<file path="src/rtl/fetch_unit_pkg.sv">
// Shared fetch-stage types: data width, reset PC, FSM encodings and the FIFO entry layout.
package fetch_unit_pkg;

    localparam int              XLEN             = 32;
    localparam logic [XLEN-1:0] RESET_PC_DEFAULT = 32'h0000_0000;
    localparam logic [XLEN-1:0] INSTR_BYTES      = 32'd4;

    typedef enum logic [1:0] {
        ST_IDLE  = 2'd0,
        ST_WAIT  = 2'd1,
        ST_DRAIN = 2'd2
    } fetch_state_t;

    typedef struct packed {
        logic [XLEN-1:0] pc;
        logic [XLEN-1:0] word;
    } fetch_entry_t;

    function automatic logic [XLEN-1:0] word_align(input logic [XLEN-1:0] addr);
        return {addr[XLEN-1:2], 2'b00};
    endfunction

endpackage

</file>
<file path="src/rtl/sync_fifo.sv">
// Generic synchronous FIFO with flush and occupancy count.
// Head visible the cycle after the push edge; push on full accepted only alongside a pop.
module sync_fifo #(
    parameter int WIDTH = 64,
    parameter int DEPTH = 2
) (
    input  logic                     clk,
    input  logic                     reset_n,
    input  logic                     push,
    input  logic [WIDTH-1:0]         push_dat,
    input  logic                     pop,
    input  logic                     flush,
    output logic [WIDTH-1:0]         pop_dat,
    output logic                     full,
    output logic                     empty,
    output logic [$clog2(DEPTH):0]   count
);

    localparam int            AW      = $clog2(DEPTH);
    localparam logic [AW:0]   PTR_ONE = {{AW{1'b0}}, 1'b1};
    localparam logic [AW:0]   DEPTH_C = (AW+1)'(DEPTH);

    logic [WIDTH-1:0] mem [DEPTH];
    logic [AW:0]      wr_ptr;
    logic [AW:0]      rd_ptr;
    logic             do_push;
    logic             do_pop;

    assign count   = wr_ptr - rd_ptr;
    assign full    = (count == DEPTH_C);
    assign empty   = (count == '0);
    assign do_push = push && !flush && (!full || pop);
    assign do_pop  = pop && !empty;
    assign pop_dat = mem[rd_ptr[AW-1:0]];

    always_ff @(posedge clk or negedge reset_n) begin
        if (!reset_n) begin
            wr_ptr <= '0;
            rd_ptr <= '0;
        end else if (flush) begin
            wr_ptr <= '0;
            rd_ptr <= '0;
        end else begin
            if (do_push) wr_ptr <= wr_ptr + PTR_ONE;
            if (do_pop)  rd_ptr <= rd_ptr + PTR_ONE;
        end
    end

    // Storage is cleared on reset so the head reads as zero out of reset.
    always_ff @(posedge clk or negedge reset_n) begin
        if (!reset_n) begin
            for (int i = 0; i < DEPTH; i++) mem[i] <= '0;
        end else if (do_push) begin
            mem[wr_ptr[AW-1:0]] <= push_dat;
        end
    end

endmodule

</file>
<file path="src/rtl/fetch_unit.sv">
// Instruction fetch: one outstanding memory read, prefetch FIFO toward decode, redirect flush.
// Request issues the cycle after IDLE; instruction valid the cycle after the ack edge.
// Stops requesting when the FIFO would be full; instr_ready low holds the head.
module fetch_unit
    import fetch_unit_pkg::*;
#(
    parameter logic [XLEN-1:0] RESET_PC = RESET_PC_DEFAULT,
    parameter int              DEPTH    = 2
) (
    input  logic            clk,
    input  logic            reset_n,
    output logic            mem_req,
    output logic [XLEN-1:0] mem_addr,
    input  logic            mem_ack,
    input  logic [XLEN-1:0] mem_rdata,
    input  logic            redirect_valid,
    input  logic [XLEN-1:0] redirect_pc,
    output logic            instr_valid,
    output logic [XLEN-1:0] instr,
    output logic [XLEN-1:0] instr_pc,
    input  logic            instr_ready
);

    localparam int            CW      = $clog2(DEPTH) + 1;
    localparam logic [CW-1:0] DEPTH_C = CW'(DEPTH);

    fetch_state_t    state;
    fetch_state_t    state_nxt;
    logic [XLEN-1:0] pc;
    logic [XLEN-1:0] pc_nxt;
    logic [XLEN-1:0] req_addr;

    logic            fifo_push;
    logic            fifo_pop;
    logic            fifo_full;
    logic            fifo_empty;
    logic [CW-1:0]   fifo_count;
    logic [CW-1:0]   occ_after;
    fetch_entry_t    push_ent;
    fetch_entry_t    head_ent;

    assign fifo_pop  = instr_valid && instr_ready;
    assign fifo_push = (state == ST_WAIT) && mem_ack && !redirect_valid;
    assign occ_after = fifo_count + CW'(1) - CW'(fifo_pop);
    assign push_ent  = '{pc: pc, word: mem_rdata};

    always_ff @(posedge clk or negedge reset_n) begin
        if (!reset_n) state <= ST_IDLE;
        else          state <= state_nxt;
    end

    always_comb begin
        state_nxt = state;
        case (state)
            ST_IDLE: begin
                if (!redirect_valid && !fifo_full) state_nxt = ST_WAIT;
            end
            ST_WAIT: begin
                if (redirect_valid)  state_nxt = mem_ack ? ST_IDLE : ST_DRAIN;
                else if (mem_ack)    state_nxt = (occ_after < DEPTH_C) ? ST_WAIT : ST_IDLE;
            end
            ST_DRAIN: begin
                if (mem_ack) state_nxt = ST_IDLE;
            end
            default: state_nxt = ST_IDLE;
        endcase
    end

    // The request address is registered separately so it holds through DRAIN
    // while pc already points at the redirect target.
    always_comb begin
        mem_req  = 1'b0;
        mem_addr = pc;
        case (state)
            ST_WAIT, ST_DRAIN: begin
                mem_req  = 1'b1;
                mem_addr = req_addr;
            end
            default: ;
        endcase
    end

    always_comb begin
        pc_nxt = pc;
        if (redirect_valid) pc_nxt = word_align(redirect_pc);
        else if (fifo_push) pc_nxt = pc + INSTR_BYTES;
    end

    always_ff @(posedge clk or negedge reset_n) begin
        if (!reset_n) begin
            pc       <= RESET_PC;
            req_addr <= RESET_PC;
        end else begin
            pc <= pc_nxt;
            if (state_nxt == ST_WAIT && (state != ST_WAIT || mem_ack))
                req_addr <= pc_nxt;
        end
    end

    sync_fifo #(
        .WIDTH ($bits(fetch_entry_t)),
        .DEPTH (DEPTH)
    ) u_fifo (
        .clk      (clk),
        .reset_n  (reset_n),
        .push     (fifo_push),
        .push_dat (push_ent),
        .pop      (fifo_pop),
        .flush    (redirect_valid),
        .pop_dat  (head_ent),
        .full     (fifo_full),
        .empty    (fifo_empty),
        .count    (fifo_count)
    );

    assign instr_valid = !fifo_empty;
    assign instr       = head_ent.word;
    assign instr_pc    = head_ent.pc;

endmodule

</file>
<file path="config.mk">
export PLATFORM = asap7
export DESIGN_NAME = fetch_unit
export DESIGN_NICKNAME = d
export VERILOG_FILES = /design/src/rtl/fetch_unit_pkg.sv /design/src/rtl/sync_fifo.sv /design/src/rtl/fetch_unit.sv
export SDC_FILE = /design/constraint.sdc
export NUM_CORES = 1
export LEC_CHECK = 0
export CAP_MARGIN = 20
export CORE_ASPECT_RATIO = 1.75
export CORE_MARGIN = 1
export CORE_UTILIZATION = 30
export CORNER = BC
export CTS_CLUSTER_SIZE = 25
export DETAILED_ROUTE_END_ITERATION = 8
export DONT_BUFFER_PORTS = 1
export GPL_ROUTABILITY_DRIVEN = 1
export GPL_TIMING_DRIVEN = 0
export SYNTH_ARGS = -nofsm -noshare
export SYNTH_HDL_FRONTEND = slang
export SYNTH_SLANG_ARGS = --single-unit
</file>
<file path="constraint.sdc">
# times in ps, capacitances in fF
create_clock -name clk -period 340 [get_ports clk]
set_input_delay 51 -clock clk [delete_from_list [all_inputs] [get_ports clk]]
set_output_delay 51 -clock clk [all_outputs]
set_load 0.5 [all_outputs]
</file>
==> impl_metrics.py <==
metrics = {
    "routing": {
        "drt_iter0_drc": 169,
        "vias_per_cell": 6.59,
        "drc": 0,
        "ant_nets": 0,
        "avgRoutedWirePerCell_um": 2.48,
        "first_pass_iters": 4,
        "routed_wl_mm": 3.98,
        "via_count": 10600,
    },
    "layout": {
        "n_fill_cell": 2421,
        "final_cells": 1607,
        "drive_gt1_frac": 0.364,
        "nets": 1443,
        "synthToLayoutAreaGrowth_pct": 20.5,
        "num_antenna_cells": 0,
        "final_area_um2": 184,
    },
    "clocking": {
        "postCtsSetupBuffers": 0,
        "clock_latency_ps": 66,
        "clock_sinks": 198,
        "root_buffer": "BUFx8",
        "cts.clk_slew.worst_paths_ps": 16,
        "cts_hold_buf": 102,
        "cts_max_path_buffers": 2,
        "cts-htree-levels": 4,
        "cts_tree": "built",
        "cts_made_buffers": 17,
    },
    "critical_path": {
        "setup.worst_path.start_class": "flip-flop",
        "rr_startpoint": "state[1]$_DFF_PN0_",
        "cp-end-kind": "output port",
        "crit_path_cell_trace": "BUFx2 > XNOR2x2 > BUFx2 > NAND2x1 > OA21x2",
        "max_stage_delay_ps": 40,
        "crit_type": "reg -> out",
        "cp_max_fo": 10,
        "cp_data_arrival_time_ps": 237,
        "crit_top_cell": "BUFx2",
        "crit_required_ps": 289,
        "critical-path-slowest-cell": "XNOR2x2",
        "crit_path_start": "state[0]$_DFF_PN0_",
        "crit_buf_inv": 2,
        "cp_top_family": "buffers and inverters",
    },
    "logic_synthesis": {
        "synth-seq-area-share": 0.492,
        "synth_area_um2": 152,
        "synthTopCellsByArea": "DFFASRHQNx1, AND2x2, AOI21x1, AO21x1, OA21x2",
        "syn_inst": 1050,
        "ys_ff_latch": 198,
        "synth.largest_area_cell": "DFFASRHQNx1",
        "synth_top_area_frac": 0.492,
        "yosys_warnings": 1,
        "async_reset_ff_frac": 1.00,
        "synthTopCellsByCount": "DFFASRHQNx1, AND2x2, AO21x1",
        "avgSynthCellArea_um2": 0.145,
        "synth_ff_type": "DFFASRHQNx1",
        "synth_cell_types": 27,
        "synth.most_common_cell": "DFFASRHQNx1",
    },
    "die": {
        "start_util": 0.302,
        "core_area_um2": 505,
        "die_h_um": 31.8,
        "rows": 110,
        "die_w_um": 19.0,
        "pin_count": 167,
        "dieArea_um2": 606,
    },
    "grt": {
        "grt_pass1_wl_mm": 5.97,
        "grt_pass1_vias": 9958,
        "grt-ovfl-total": 0,
        "grt_max_degree": 160,
        "gr-usage-all-layers": 0.0808,
    },
    "placement": {
        "preCtsSetupSlack_ps": 84.5,
        "place_hpwl_mm": 2.93,
        "gp_congestion": 0.531,
        "placed_area_um2": 167,
        "port_buffers": 0,
        "dpl.cell_count": 1467,
    },
    "timing": {
        "fin_crit_ps": 288,
        "rsz0062_at_grt": "no",
        "setup_slack_ps": 52.1,
        "setup_viol": 0,
        "maxSlewHeadroom": 0.509,
        "fmax_mhz": 3470,
        "tightest_slew_ps": 157,
        "fin_crit_sh": 0.847,
        "maxSlewViolCount": 0,
        "fin_setup_tns_ps": 0,
        "fin_skew_ps": 10.8,
        "hold_viol": 0,
    },
    "power_and_ir_drop": {
        "p_leak_nw": 92.0,
        "max-vdd-ir-drop_uv": 6180,
        "p_per_area_nw_per_um2": 18200,
    },
    "hold_path": {
        "hold_class": "in -> reg",
        "holdCritStartpoint": "redirect_pc[15]",
    },
    "run": {
        "maxCapViolCount": 0,
    },
    "status": {
        "status": "completed",
    },
}
[metrics by stage]
stage	power [mW]	hold slack [ps]	utilization
3_3_place_gp	2.36	38.0	0.331
6_report	3.35	2.93	0.364
2_1_floorplan	2.21	34.1	-
4_1_cts	3.38	0.0196	0.362
5_1_grt	3.47	0.00227	0.364
3_5_place_dp	2.37	38.4	0.331
[layer usage]
layer | global-route usage | wire length [um] | up-vias
M7 | 0 | 0 | -
M1 | - | - | 3903
M2 | 0.163 | 1350 | 5965
M5 | 0.0179 | 100 | 0
M3 | 0.180 | 2110 | 638
M4 | 0.0305 | 419 | 87
M6 | 0 | 0 | 0
[worst paths after layout]
check	end	slack, ps	depth (start not counted)
max in group asynchronous	u_fifo.mem[95]$_DFFE_PN0P_	231	3
min reg2reg	u_fifo.mem[123]$_DFFE_PN0P_	38	1
min	pc[15]$_DFF_PN0_	3	2
max reg2reg	u_fifo.mem[80]$_DFFE_PN0P_	70	9
max	mem_addr[19]	52	5
min in group asynchronous	pc[13]$_DFF_PN0_	11	2
[power breakdown]
part / switching [mW] / internal [mW]
clock network: 0.399 / 0.529
logic: 0.503 / 0.552
registers: 0.193 / 1.17
total: 1.09 / 2.25
[worst reg2reg max path: stages, from the launching register on]
cell         delay (ps)
DFFASRHQNx1          56
NAND2x1              31
OR3x1                19
AO21x1               22
NOR2x1               20
BUFx2                30
BUFx2                37
NOR2x1               15
AO21x1               13
BUFx2                13
[cell families after synthesis]
family | share of synthesized area
AOI/OAI and AO/OA | 0.221
xor gates and xnor gates | 0.0274
buffers and inverters | 0.0589
DFF | 0.492
other | 0.000287
and+or+nand+nor | 0.200
[registers in the layout, summed over array words and instances, names as in the netlist]
name	count
u_fifo.mem	128
pc	32
req_addr	32
state	2
u_fifo.rd_ptr	2
u_fifo.wr_ptr	2
[layout by cell type, fill, tap and decap left out, types with 17 or more instances in the layout]
master and count:
AND2x2 147, NAND2x1 74, AO21x1 123, AOI21x1 97, DFFASRHQNx1 198, TIEHIx1 198, NOR2x1 44, BUFx16f 17
OR3x1 22, XOR2x2 19, OA21x2 99, INVx1 75, OR4x1 26, BUFx2 182
[layout make-up]
class	instances	area, um2	share of cell area
Buffer	77	5.70	0.0310
Clock buffer	21	5.96	0.0325
Clock inverter	11	2.04	0.0111
Inverter	75	3.28	0.0179
Multi-Input combinational cell	699	68.3	0.372
Sequential cell	198	75.1	0.409
Tap cell	220	6.42	0.0349
Tie cell	198	8.66	0.0472
Timing Repair Buffer	108	8.22	0.0448
(Power assumes the default switching activity.)
